**src/rtl/vector_reorder.sv**
```systemverilog
// ============================================================================
// vector_reorder: buffers one vector of up to DEPTH elements and replays it
// in reverse or forward order. Macro VECTOR_REORDER_OVF_DROP_EN discards overflowed vectors.
// Revision: 1.0
// ============================================================================
`default_nettype none

module vector_reorder #(
   parameter int DATA_W = 3,
   parameter int DEPTH  = 6
) (
   input  logic              clk,
   input  logic              rst_n,
   input  logic              in_valid,
   input  logic [DATA_W-1:0] in,
   input  logic              mode,
   output logic              out_valid,
   output logic [DATA_W-1:0] out,
   output logic              ovf
);

   localparam int LEN_W = $clog2(DEPTH + 1);
   localparam logic [LEN_W-1:0] LEN_ONE = LEN_W'(1);
   localparam logic [LEN_W-1:0] LEN_MAX = LEN_W'(DEPTH);

`ifdef VECTOR_REORDER_OVF_DROP_EN
   typedef enum logic [1:0] {IDLE, INPUT, OUTPUT, DROP} state_t;
`else
   typedef enum logic [1:0] {IDLE, INPUT, OUTPUT} state_t;
`endif

   state_t              state_q, state_d;
   logic [LEN_W-1:0]    len_q, len_d;
   logic [LEN_W-1:0]    cnt_q, cnt_d;
   logic                mode_q, mode_d;
   logic                ovf_seen_q, ovf_seen_d;
   logic                out_valid_q, out_valid_d;
   logic [DATA_W-1:0]   out_q, out_d;
   logic                ovf_q, ovf_d;

   logic [DATA_W-1:0]   mem_q [DEPTH];
   logic                wr_en;
   logic [LEN_W-1:0]    wr_idx;
   logic [LEN_W-1:0]    rd_idx;

   // mode=1 replays from element 0 upward, mode=0 from element len-1 downward
   assign rd_idx = mode_q ? cnt_q : (len_q - LEN_ONE - cnt_q);

   always_comb begin
      state_d     = state_q;
      len_d       = len_q;
      cnt_d       = cnt_q;
      mode_d      = mode_q;
      ovf_seen_d  = ovf_seen_q;
      out_valid_d = 1'b0;
      out_d       = '0;
      ovf_d       = 1'b0;
      wr_en       = 1'b0;
      wr_idx      = len_q;

      case (state_q)
         IDLE: begin
            if (in_valid) begin
               wr_en      = 1'b1;
               wr_idx     = '0;
               len_d      = LEN_ONE;
               cnt_d      = '0;
               mode_d     = mode;
               ovf_seen_d = 1'b0;
               state_d    = INPUT;
            end
         end

         INPUT: begin
            if (in_valid) begin
               if (len_q == LEN_MAX) begin
                  ovf_seen_d = 1'b1;
               end else begin
                  wr_en  = 1'b1;
                  len_d  = len_q + LEN_ONE;
               end
            end else begin
               cnt_d   = '0;
               state_d = OUTPUT;
`ifdef VECTOR_REORDER_OVF_DROP_EN
               if (ovf_seen_q) begin
                  state_d = DROP;
               end
`endif
            end
         end

         OUTPUT: begin
            out_valid_d = 1'b1;
            out_d       = mem_q[rd_idx];
            ovf_d       = ovf_seen_q && (cnt_q == '0);
            cnt_d       = cnt_q + LEN_ONE;
            // Leaving OUTPUT on the last element frees the final out_valid cycle for a new vector
            if (cnt_q == (len_q - LEN_ONE)) begin
               state_d = IDLE;
            end
         end

`ifdef VECTOR_REORDER_OVF_DROP_EN
         DROP: begin
            ovf_d   = ovf_seen_q;
            state_d = IDLE;
         end
`endif

         default: begin
            state_d = IDLE;
         end
      endcase
   end

   always_ff @(posedge clk or negedge rst_n) begin
      if (!rst_n) begin
         state_q     <= IDLE;
         len_q       <= '0;
         cnt_q       <= '0;
         mode_q      <= 1'b0;
         ovf_seen_q  <= 1'b0;
         out_valid_q <= 1'b0;
         out_q       <= '0;
         ovf_q       <= 1'b0;
      end else begin
         state_q     <= state_d;
         len_q       <= len_d;
         cnt_q       <= cnt_d;
         mode_q      <= mode_d;
         ovf_seen_q  <= ovf_seen_d;
         out_valid_q <= out_valid_d;
         out_q       <= out_d;
         ovf_q       <= ovf_d;
      end
   end

   // Storage is never read before being written for the current vector, so it needs no reset
   always_ff @(posedge clk) begin
      if (wr_en) begin
         mem_q[wr_idx] <= in;
      end
   end

   assign out_valid = out_valid_q;
   assign out       = out_q;
   assign ovf       = ovf_q;

endmodule

`default_nettype wire

```
**config.mk**
```make
export PLATFORM = ihp-sg13g2
export DESIGN_NAME = vector_reorder
export DESIGN_NICKNAME = d
export VERILOG_FILES = /design/src/rtl/vector_reorder.sv
export SDC_FILE = /design/constraint.sdc
export NUM_CORES = 1
export LEC_CHECK = 0
export ABC_AREA = 1
export ABC_CLOCK_PERIOD_IN_PS = 1200
export CORE_MARGIN = 20
export CORE_UTILIZATION = 41
export CTS_BUF_LIST = sg13g2_buf_4 sg13g2_buf_8
export DETAILED_ROUTE_END_ITERATION = 8
export DONT_BUFFER_PORTS = 1
export GPL_TIMING_DRIVEN = 0
export PLACE_DENSITY = 0.54
export SLEW_MARGIN = 15
export SYNTH_ARGS = -nofsm -noshare
export SYNTH_HDL_FRONTEND = slang
export SYNTH_SLANG_ARGS = --single-unit
```
**constraint.sdc**
```tcl
create_clock -name clk -period 1.2 [get_ports clk]
set_clock_uncertainty 0.05 [all_clocks]
set_input_delay 0.12 -clock clk [delete_from_list [all_inputs] [get_ports clk]]
set_output_delay 0.12 -clock clk [all_outputs]
set_load 0.01 [all_outputs]
```
### After elaboration in Yosys (flattened, before gate mapping)

Memories as Yosys holds them, arrays and structs flattened.
Index checks and enable logic that the tools add are counted.
Widths: inputs -> output; s select.

* output and inout bits: 5
* register bits after elaboration: 15
* word-level logic and storage cells: 60
* input port bits: 7
* bits in writable memories: 18
* memories: 1

Memories
* mem_q: words 6, bits a word 3, read ports 1, clocked after memory_dff 0, wr ports 1, line 41 `logic [DATA_W-1:0] mem_q [DEPTH];`

* reductions and logical operators: 10
* mux-type cells: 27
* equal/unequal tests: 10
* add/sub/neg operators: 4

Operator list (number)
* $mux 3: 9
* $ne 2x2->1 const B: 6
* $mux 1: 10
* $pmux 3 s3: 1
* $reduce_and 4->1: 2
* $add 3x1->3 const B: 2
* $mux 2: 3
* $pmux 2 s3: 1
* $pmux 3 s2: 1
* $reduce_and 3->1: 2
* $pmux 1 s2: 2
* $eq 3x3->1: 1
* $eq 3x3->1 const B: 1
* $logic_not 3->1: 1
* $reduce_bool 3->1: 1
* $sub 3x1->3 const B: 1
* $sub 3x3->3: 1
* $eq 2x1->1 const B: 1
* $eq 2x2->1 const B: 1
* $logic_not 2->1: 1
* $reduce_and 2->1: 1
* $reduce_bool 2->1: 1
* $logic_and 1x1->1: 1

### Logic depth before layout (Yosys ltp)

Gate-level depths: netlist of run 1.

* depth in word-level cells: 6
* mapped depth: 10

### Worst setup path after synthesis of run 1

No wires, ideal clock.

* kind: register to register
* start: register len_q[0]
* end: register out_q[0] (netlist: out[0])
* library setup time: 0.120 ns
* path buffers: 1
* arrival time: 0.935 ns
* path slack: 0.094 ns
* cell stages (with the launch flop): 10
* cell sequence: dfrbpq_1 > nand2_2 > nand3_1 > nand2_2 > buf_8 > o21ai_1 > nand3_1 > nand2_1 > nor2_1 > nor2_1

* longest elaborated chain between the ends: 5

RTL lines
* from (decl): line 33 `logic [LEN_W-1:0] len_q, len_d;`
* from (signal assigned): line 129 `len_q <= len_d;`
* $sub 3x1->3: line 47 `assign rd_idx = mode_q ? cnt_q : (len_q - LEN_ONE - cnt_q);`
* $sub 3x3->3: line 47
* $mux 3: line 47
* $mem_v2 6x3
* $mux 3: line 61 `case (state_q)`
* net out_d[0]: line 38 `logic [DATA_W-1:0] out_q, out_d;`
* to (signal assigned): line 134 `out_q <= out_d;`
* to (decl): line 38

The timed path passes the listed nets, and every way through them passes these cells.
A chain may end at the register's enable or synchronous reset.

### Final worst setup path of run 1

* start: register len_q[0]
* end: register out_q[2] (netlist: out[2])

Same word-level chain as after synthesis.

==> key figures, run 1 <==
Status
  • Outcome: finished, violations left
  • Failing checks: negative setup slack

Clock tree
  • Num CTS Buffers: 9
  • CTS tree: built
  • Clock Pin Slew Worst Setup and Hold Paths: roughly 0.04 ns
  • CTS root buffer: buf_4
  • Clk Latency, worst-skew pair: 0.22 ns
  • CTS HTree Levels: 3
  • Clock Tree Buf Depth: 2
  • Sink Count: 33

Finish
  • Fillers: ~440
  • Cell area after layout: 3650 sq um
  • Most common cell after layout, fill and taps aside: nand2_1
  • Most frequent cells in the layout: nand2_1, dfrbpq_1, o21ai_1
  • Utilization after layout: 0.507
  • Area of the multi-input gates: 1330 sq um
  • Share of post-route cells with drive strength above 1: 0.191
  • Area occupied by registers: 1620 sq um
  • Antenna cells: 0
  • Area Growth Syn to Fin: 18.6%
  • Non-Filler Instances: around 260
  • Layout Nets: 259

STA
  • Hold slack: roughly 0.064 ns
  • # setup viols final: 3
  • Setup repair after global routing missed its margin: yes
  • Final hold violations: 0
  • Fin crit period: around 1.3 ns
  • Final Cycle Share: 1.07
  • Worst-Margin Slew: 0.323 ns
  • Max-fanout violation count: 0
  • Max-slew violation count: 0
  • Worst setup margin: -0.0832 ns
  • Max-slew headroom: 0.871
  • Maximum clock rate: ~0.78 GHz

Global route
  • Gr usage total: 0.0476
  • Largest net degree at the start of global routing: 16
  • Global-route wire length before repair: 8.29 mm
  • Global route overflow: 0
  • Vias in the first global route: between 1000 and 1500
  • Antenna violations before repair: 0

Placed design
  • Routability cong.: about 0.46
  • Final HPWL DP: between 3 and 4 mm
  • Placed Area: about 3200 sq um
  • Pre-CTS setup slack: -0.370 ns
  • Count of input and output buffers: 0
  • Placed cell count: between 200 and 250

Power and ir drop
  • Max rail drop VDD: just over 6 mV
  • Leakage: approximately 230 nW
  • Cell area power density: 1280 nW/um^2

Logic synthesis
  • Synth unique cells: 23
  • Synth Flop Type: dfrbpq_1
  • Largest area contributor in the netlist: dfrbpq_1
  • Top-area cell type share of the netlist area: 0.526
  • Ys Warns: 1
  • Synth Instances: about 210
  • Mapped cell area: slightly above 3000 sq um
  • Synth top area cells: dfrbpq_1, nand2_1, o21ai_1
  • Avg Inst Size Synth: 15.0 sq um
  • Synth Register Bits: 33
  • Sequential area share after synthesis: 0.526

Die
  • Initial core utilization: 0.428
  • I/O Pins: 12
  • Die area: between 15000 and 20000 sq um
  • Tapcell Cnt: 0
  • Rows: 22
  • Die Wd: roughly 130 um
  • Core area: approximately 7000 sq um
  • Die height: between 100 and 150 um

Routing
  • Via count: ~1400
  • Avg WL per Cell: around 20 um
  • DRC errors left: 0
  • Routed WL: slightly above 5 mm
  • Routed Antenna Nets: 0
  • Vias per cell: 5.42
  • Initial DRC Count: 70
  • Pre-antenna DRT Iters: 4

Worst setup path
  • Arr. time, crit path: between 1 and 1.5 ns
  • Critical path endpoint category: register
  • Crit-path cells: buf_8, xor2_1, nand2_1, nand2_2, nand2_2, nand3_1, buf_4, nand2_2, nand2b_1, nand2_1, nor2_1, nor2_1
  • CP required: approximately 1.3 ns
  • CP Class: register to register
  • CP max-delay cell: dfrbpq_2
  • Worst R2R Start: len_q[0]$_DFFE_PN0P_
  • Most used cell, CP: nand2_2
  • CP Launch Point: len_q[0]$_DFFE_PN0P_
  • CP max FO: 4
  • Max incr delay on CP: 0.23 ns
  • Startpoint class of the critical path: register

Hold path
  • Hold_sp: in[0]
  • Hold Path Class: input pin to register

Run
  • MaxCap Viol Count: 0
==> where the power goes <==
| group | total [W] | internal [W] | switching, W |
|---|---|---|---|
| combinational | 0.00179 | 0.000801 | 0.000989 |
| sequential | 0.00233 | 0.00211 | 0.000213 |
| clock | 0.000562 | 0.000292 | 0.000270 |
==> cell type report <==
type                       count  share of cell area
inverter                      26              0.0438
buffer                         1             0.00647
clock inverter                 7              0.0105
sequential                    33               0.445
multi-input combinational    144               0.364
tie                           18              0.0358
clock buffer                   9              0.0358
timing repair buffer          19              0.0582
==> worst paths after layout <==
path	depth (start not counted)	to	slack (ns)
worst max register to register	12	out[2]$_DFF_PN0_	-0.08
worst min-delay path	2	mem_q[0][0]$_DFFE_PP_	0.06
worst max-delay path	12	out[2]$_DFF_PN0_	-0.08
worst min register to register	2	mem_q[5][1]$_DFFE_PP_	0.24
max in group asynchronous	2	mode_q$_DFFE_PN0P_	0.47
min in group asynchronous	2	cnt_q[1]$_DFFE_PN0P_	0.55
==> critical path, delay by kind of cell, from the launching register on <==
family                 cells  cell delay [ns]
AND/OR/NAND/NOR            9             0.52
buffers and inverters      2             0.19
XOR/XNOR                   1             0.16
flip-flops                 1             0.23
==> sequential cells by signal, indices dropped and copies added, names as in the netlist <==
name,count
state_q,2
len_q,3
ovf_seen_q,1
out_valid,1
cnt_q,3
mode_q,1
ovf,1
out,3
mem_q,18
==> synthesized netlist by cell type, types with 6 or more instances <==
master     n
nand2_2    9
nor3_1     7
o21ai_1   29
dfrbpq_1  33
nand2b_1   6
nor2_1    15
nand2_1   42
a21oi_1    9
inv_1     20
nand3_1   10
==> metal layers <==
layer	GRT usage	vias to the layer above	wire length, um
Metal5	0	-	0
Metal2	0.120	615	2650
Metal1	-	769	-
Metal4	0	0	94
Metal3	0.0763	10	2370
==> cell families after synthesis <==
logic type,share of synthesized area
AOI/OAI and AO/OA,0.129
other,0.00236
DFF,0.526
xor gates and xnor gates,0.0236
and+or+nand+nor,0.259
buffers and inverters,0.0596
==> timing repair <==
item                                    CTS  global route
hold buffers                              3             0
setup buffers                             5             7
endpoints found under the hold margin    18             0
endpoints found under the setup margin    5            22
resized for setup                        12            13
pin swaps                                 3             7
==> metrics by stage <==
| stage | setup TNS [ns] | power [W] |
|---|---|---|
| floorplan | 0 | 0.00345 |
| global placement | -0.258 | 0.00374 |
| detailed placement | -1.08 | 0.00380 |
| CTS | -0.233 | 0.00456 |
| global route | -0.462 | 0.00499 |
| finish | -0.234 | 0.00468 |
Power figures use the tool's default switching activity.
==> run 2, diff against run 1 <==
Settings changed: CTS_CLUSTER_SIZE from default to 6, RECOVER_POWER from default to 25, REMOVE_ABC_BUFFERS from default to 1.
==> run 2 against run 1 <==
Compared with the run above: the flow still finishes with violations (negative setup slack); cell area unchanged; maximum frequency up 0.80%; combinational power about the same; largest power group unchanged.
==> key figures, run 2 (synthesis results as in run 1) <==
Worst setup path
  • Worst reg-to-reg path cell count: 12 (unchanged)
  • Crit-path cells: buf_2, xnor2_1, nand2_1, nand2_2, nand2_2, nand3_1, buf_4, nand2_2, nand2b_1, nand2_1, nor2_1, nor2_1
  • Worst reg2reg endpoint: out[2]$_DFF_PN0_
  • Critical path endpoint category: register
  • CP delay by family, top: simple AND/OR/NAND/NOR gates
  • CP max FO: 4 (unchanged)
  • Most used cell, CP: nand2_2
  • Startpoint class of the critical path: register
  • CP Class: register to register
  • CP max-delay cell: dfrbpq_2
  • Worst R2R Start: len_q[0]$_DFFE_PN0P_
  • Flop-to-flop setup slack: -0.07 ns (about the same)
  • CP required: 1.26 ns (about the same)
  • Arr. time, crit path: 1.33 ns (about the same)
  • Buffers & Inverters on Critical Path: 2 (unchanged)
  • Max incr delay on CP: 0.22 ns (about the same)

Status
  • Failing checks: negative setup slack
  • Outcome: finished, violations left

Global route
  • GR Layer Usage Metal4: 0.000596 (+0.000596)
  • Antenna violations before repair: 0 (unchanged)
  • Largest net degree at the start of global routing: 16 (unchanged)
  • Vias in the first global route: 1427 (-0.070%)
  • Gr busiest metal: Metal2
  • Metal2 GRT Util: 0.123 (+0.00358)
  • Gr usage total: 0.0488 (+0.00122)
  • GRT Metal3 Usage: 0.0774 (+0.00112)
  • Global-route wire length before repair: 8.41 mm (+1.5%)
  • Global route overflow: 0 (unchanged)

Routing
  • DRC errors left: 0 (unchanged)
  • Avg WL per Cell: 19.8 um (-0.53%)
  • Pre-antenna DRT Iters: 4 (unchanged)
  • Vias per cell: 5.43 (+0.13%)
  • Routed WL: 5.19 mm (+1.4%)
  • Initial DRC Count: 85 (+21%)
  • Metal2 wire length: 2.77 mm (+4.6%)
  • Metal4 routed WL: 110 um (+17%)
  • Via count: 1423 (+2.1%)
  • Routed Antenna Nets: 0 (unchanged)
  • Routed length on Metal3: 2.31 mm (-2.7%)

Die
  • I/O Pins: 12 (unchanged)
  • Die height: 127 um (unchanged)
  • Core area: 7190 sq um (unchanged)
  • Tapcell Cnt: 0 (unchanged)
  • Initial core utilization: 0.428 (unchanged)
  • Rows: 22 (unchanged)
  • Die Wd: 127 um (unchanged)
  • Die area: 16000 sq um (unchanged)

STA
  • Max-slew headroom: 0.868 (-0.00334)
  • Maximum clock rate: 0.785 GHz (+0.80%)
  • Setup repair after global routing missed its margin: yes
  • Fin crit period: 1.27 ns (-0.0101 ns)
  • Worst-Margin Slew: 0.331 ns (+0.00838 ns)
  • Setup TNS: -0.277 ns (-0.0436 ns)
  • Max-slew violation count: 0 (unchanged)
  • Hold slack: 0.0684 ns (+0.00432 ns)
  • Final Cycle Share: 1.06 (-0.00846)
  • # setup viols final: 4 (+1)
  • Final hold violations: 0 (unchanged)
  • Max-fanout violation count: 0 (unchanged)
  • Worst setup margin: -0.0731 ns (+0.0101 ns)

Finish
  • Fillers: 454 (+3.7%)
  • Cell area after layout: 3650 sq um (unchanged)
  • Largest register by flop count: mem_q
  • Most common cell after layout, fill and taps aside: nand2_1
  • Area Growth Syn to Fin: 18.6% (unchanged)
  • Utilization after layout: 0.507 (unchanged)
  • Share of post-route cells with drive strength above 1: 0.187 (-0.00364)
  • Layout Nets: 264 (+1.9%)
  • Most frequent cells in the layout: nand2_1, dfrbpq_1, o21ai_1
  • Max FFs per register: 18 (unchanged)
  • Antenna cells: 0 (unchanged)

Power and ir drop
  • Max rail drop VDD: 5.65 mV (-6.4%)
  • Cell area power density: 1280 nW/um^2 (-0.19%)
  • Leakage: 229 nW (-1.5%)

Clock tree
  • Clock Pin Slew Worst Setup and Hold Paths: 0.04 ns (about the same)
  • Clk Latency, worst-skew pair: 0.23 ns (about the same)
  • CTS tree: built
  • CTS HTree Levels: 3 (unchanged)
  • Clock Tree Buf Depth: 2 (unchanged)
  • Num CTS Buffers: 9 (unchanged)
  • CTS root buffer: buf_4
  • Sink Count: 33 (unchanged)

Hold path
  • Hold_sp: in[0]
  • Worst Hold End: mem_q[4][0]$_DFFE_PP_
  • Hold Path Class: input pin to register
  • WHS Path Cells: 2 (unchanged)

Placed design
  • Final HPWL DP: 3.67 mm (-0.98%)
  • Routability cong.: 0.458 (+0.53%)
  • Placed Area: 3190 sq um (-0.73%)
  • Count of input and output buffers: 0 (unchanged)

Run
  • MaxCap Viol Count: 0 (unchanged)
[run 2: cell types whose count changed in the layout (fill, tap and decap cells not counted), sizes merged]
cell         delta
dlygate4sd3     +1
buf             +5
dlygate4sd2     -1
[run 2: layout make-up]
cell class | count | area (sq um) | area share
clock buffers | 9 | 131 | 0.0358
clock inverters | 7 | 38.1 | 0.0105
inverters | 26 | 160 | 0.0438
multi-input cells | 144 | 1320 | 0.361
flip-flops and latches | 33 | 1620 | 0.445
tie cells | 18 | 131 | 0.0358
repair buffers | 25 | 249 | 0.0682
[run 2: what timing repair did]
| action | 4_1_cts | 5_1_grt |
|---|---|---|
| setup endpoints to repair | 3 | 23 |
| hold buffers | 3 | 0 |
| resized for setup | 11 | 11 |
| endpoints found under the hold margin | 18 | 0 |
| setup buffers | 12 | 6 |
| pin swaps | 5 | 8 |
[run 2: metal layers]
layer	vias to the layer above	share of wire
Metal3	24	0.44
Metal5	-	0
Metal1	780	-
Metal4	0	0.021
Metal2	619	0.53
[run 2: per-stage QoR]
| stage | instances | total power [W] | setup slack [ns] |
|---|---|---|---|
| floorplan | 221 | 0.00340 | 0.105 |
| global placement | 221 | 0.00367 | -0.106 |
| detailed placement | 223 | 0.00374 | -0.308 |
| CTS | 254 | 0.00457 | -0.0347 |
| global route | 262 | 0.00499 | -0.178 |
| finish | 262 | 0.00467 | -0.0731 |
[run 2: power breakdown]
part | internal (W) | switching [W] | total (W)
registers | 0.00211 | 0.000205 | 0.00232
logic | 0.000774 | 0.00101 | 0.00178
clock network | 0.000292 | 0.000275 | 0.000567
[run 2: worst register-to-register path, stage by stage (launching register included)]
cell,delay [ns]
dfrbpq_2,0.22
buf_2,0.10
xnor2_1,0.13
nand2_1,0.11
nand2_2,0.06
nand2_2,0.05
nand3_1,0.05
buf_4,0.10
nand2_2,0.06
nand2b_1,0.05
nand2_1,0.07
nor2_1,0.07
nor2_1,0.04
[run 2: worst max-delay path by stage]
| stage | startpoint | endpoint | slack [ns] | cells after the start |
|---|---|---|---|---|
| floorplan | len_q[0]$_DFFE_PN0P_ | out[0]$_DFF_PN0_ | 0.11 | 8 |
| global placement | len_q[0]$_DFFE_PN0P_ | out[2]$_DFF_PN0_ | -0.11 | 8 |
| detailed placement | len_q[0]$_DFFE_PN0P_ | out[1]$_DFF_PN0_ | -0.31 | 12 |
| CTS | len_q[0]$_DFFE_PN0P_ | out[2]$_DFF_PN0_ | -0.03 | 12 |
| global route | len_q[0]$_DFFE_PN0P_ | out[0]$_DFF_PN0_ | -0.18 | 12 |
| finish | len_q[0]$_DFFE_PN0P_ | out[2]$_DFF_PN0_ | -0.07 | 12 |
==> run 3, diff against run 2 <==
Settings changed: CORE_MARGIN 20 to default, SETUP_SLACK_MARGIN from default to 0.05.
==> run 3 against run 2 <==
Compared with the run above: the flow still finishes with violations (negative setup slack); critical endpoint is now out[1]$_DFF_PN0_; wire length shrank 2.4%; maximum frequency grew 5.4%; core utilization shrank 0.33 points; sequential power hardly changed; sequential share of layout area is 0.49 points higher; combinational power is 4% lower; clock power about the same; first-iteration DRC count grew 29%.
==> key figures, run 3 (synthesis results as in run 1) <==
Die
  • I/O Pins: 12 (unchanged)
  • Core area: 7150 sq um (-0.56%)
  • Initial core utilization: 0.430 (+0.00239)
  • Die height: 122 um (-4.0%)
  • Tapcell Cnt: 0 (unchanged)
  • Die Wd: 122 um (-4.0%)
  • Rows: 22 (unchanged)
  • Die area: 14800 sq um (-7.7%)

Worst setup path
  • CP max-delay cell: dfrbpq_2
  • Startpoint class of the critical path: register
  • Crit-path cells: xor2_1, buf_1, nand2_2, a21oi_1, nand2_1, nand3_1, and2_1, nor2_2, nor2_2
  • CP Class: register to register
  • Arr. time, crit path: 1.26 ns (-0.07 ns)
  • CP required: 1.25 ns (about the same)
  • Most used cell, CP: nor2_2
  • CP max FO: 6 (+2)
  • Max incr delay on CP: 0.24 ns (+0.02 ns)
  • Critical path endpoint category: register

Power and ir drop
  • Combinational share of power: 0.371 (-0.011)
  • Max rail drop VDD: 15.5 mV (+170%)
  • Clock Power Share: 0.123 (+0.002)
  • Switching Fraction: 0.319 (about the same)
  • Part of the power in registers: 0.506 (+0.010)
  • Leakage: 232 nW (+0.96%)
  • Cell area power density: 1270 nW/um^2 (-0.50%)
  • Net load switching power: 0.00147 W (-1.6%)
  • Cell internal pwr: 0.00312 W (-1.7%)

Placed design
  • Count of input and output buffers: 0 (unchanged)
  • Pre-CTS setup slack: -0.201 ns (+0.107 ns)
  • Placed Area: 3200 sq um (+0.23%)
  • Placed cell count: 224 (+0.45%)
  • Routability cong.: 0.452 (-1.4%)
  • Final HPWL DP: 3.64 mm (-0.77%)

Routing
  • Avg WL per Cell: 19.7 um (-0.51%)
  • Initial DRC Count: 110 (+29%)
  • DRC errors left: 0 (unchanged)
  • Routed WL: 5.07 mm (-2.4%)
  • Vias per cell: 5.47 (+0.66%)
  • Pre-antenna DRT Iters: 4 (unchanged)
  • Routed Antenna Nets: 0 (unchanged)
  • Via count: 1405 (-1.3%)

STA
  • Maximum clock rate: 0.828 GHz (+5.4%)
  • Max-slew headroom: 0.864 (-0.00411)
  • Setup repair after global routing missed its margin: yes
  • Worst-Margin Slew: 0.341 ns (+0.0103 ns)
  • Fin crit period: 1.21 ns (-0.0654 ns)
  • Final Cycle Share: 1.01 (-0.0545)
  • Max-slew violation count: 0 (unchanged)
  • # setup viols final: 3 (-1)
  • Worst setup margin: -0.00765 ns (+0.0654 ns)
  • Max-fanout violation count: 0 (unchanged)
  • Final hold violations: 0 (unchanged)

Finish
  • Cell area after layout: 3600 sq um (-1.2%)
  • Area Growth Syn to Fin: 17.2%
  • Largest register by flop count: mem_q
  • Max FFs per register: 18 (unchanged)
  • Most common cell after layout, fill and taps aside: nand2_1
  • Layout Nets: 259 (-1.9%)
  • Fillers: 439 (-3.3%)
  • Non-Filler Instances: 257 (-1.9%)
  • Most frequent cells in the layout: nand2_1, dfrbpq_1, o21ai_1
  • Antenna cells: 0 (unchanged)
  • Share of post-route cells with drive strength above 1: 0.171 (-0.0158)

Hold path
  • Hold Path Class: input pin to register

Global route
  • Vias in the first global route: 1378 (-3.4%)
  • Antenna violations before repair: 0 (unchanged)
  • Global-route wire length before repair: 7.98 mm (-5.1%)
  • Largest net degree at the start of global routing: 16 (unchanged)
  • Global route overflow: 0 (unchanged)
  • Gr usage total: 0.0508 (+0.00196)

Status
  • Outcome: finished, violations left
  • Failing checks: negative setup slack

Clock tree
  • Clock Tree Buf Depth: 2 (unchanged)
  • CTS HTree Levels: 3 (unchanged)
  • CTS root buffer: buf_4
  • Num CTS Buffers: 9 (unchanged)
  • CTS tree: built
  • Clk Latency, worst-skew pair: 0.22 ns (about the same)
  • Clock Pin Slew Worst Setup and Hold Paths: 0.04 ns (about the same)
  • Sink Count: 33 (unchanged)

Run
  • MaxCap Viol Count: 0 (unchanged)
## run 3: per-stage QoR
stage | util | power (W) | TNS (ns) | hold WS (ns)
final | 0.504 | 0.00459 | -0.0220 | 0.0593
after global routing | 0.504 | 0.00492 | -0.341 | 0.0513
after CTS | 0.490 | 0.00450 | -0.0135 | 0.0536
after detailed placement | 0.447 | 0.00375 | -0.588 | 0.167
after global placement | 0.444 | 0.00367 | -0.359 | 0.171
after floorplan | - | 0.00340 | 0 | 0.152
## run 3: final timing paths
path / end / cells past startpoint / from / slack, ns
min in group asynchronous: cnt_q[1]$_DFFE_PN0P_ / 2 / rst_n / 0.56
max in group asynchronous: mode_q$_DFFE_PN0P_ / 2 / rst_n / 0.46
worst max-delay path: out[1]$_DFF_PN0_ / 9 / len_q[0]$_DFFE_PN0P_ / -0.008
worst min register to register: mem_q[5][0]$_DFFE_PP_ / 2 / mem_q[5][0]$_DFFE_PP_ / 0.24
worst min-delay path: mem_q[4][2]$_DFFE_PP_ / 2 / in[2] / 0.06
worst max register to register: out[1]$_DFF_PN0_ / 9 / len_q[0]$_DFFE_PN0P_ / -0.008
## run 3: critical path, delay by kind of cell (launching register included)
kind            cells  cell delay, ns
buf+inv             1            0.12
simple gates        6            0.40
xor+xnor            1            0.19
flops               1            0.24
compound gates      1            0.08
## run 3: power groups by stage
stage	combinational [W]	clock, W	sequential, W
after floorplan	0.00112	0	0.00228
after global placement	0.00134	0	0.00233
after detailed placement	0.00142	0	0.00234
after CTS	0.00159	0.000588	0.00233
after global routing	0.00191	0.000647	0.00236
final	0.00170	0.000565	0.00232
## run 3: routing by layer
metal | wire, um | global-route usage
Metal5 | 0 | 0
Metal4 | 144 | 0.00129
Metal3 | 2320 | 0.0833
Metal2 | 2600 | 0.123
## run 3: area by class of cell
type	instances	area [sq um]	area share
clock buffers	9	131	0.0363
clock inverters	7	38.1	0.0106
inverters	26	160	0.0443
multi-input cells	144	1310	0.365
flip-flops and latches	33	1620	0.450
tie cells	18	131	0.0363
repair buffers	20	209	0.0579
## run 3: repair_timing
item,CTS,global route
gates resized for setup,13,7
pin swaps,5,6
setup buffers,6,8
hold buffers,3,0
endpoints found under the hold margin,18,0
endpoints found under the setup margin,15,22
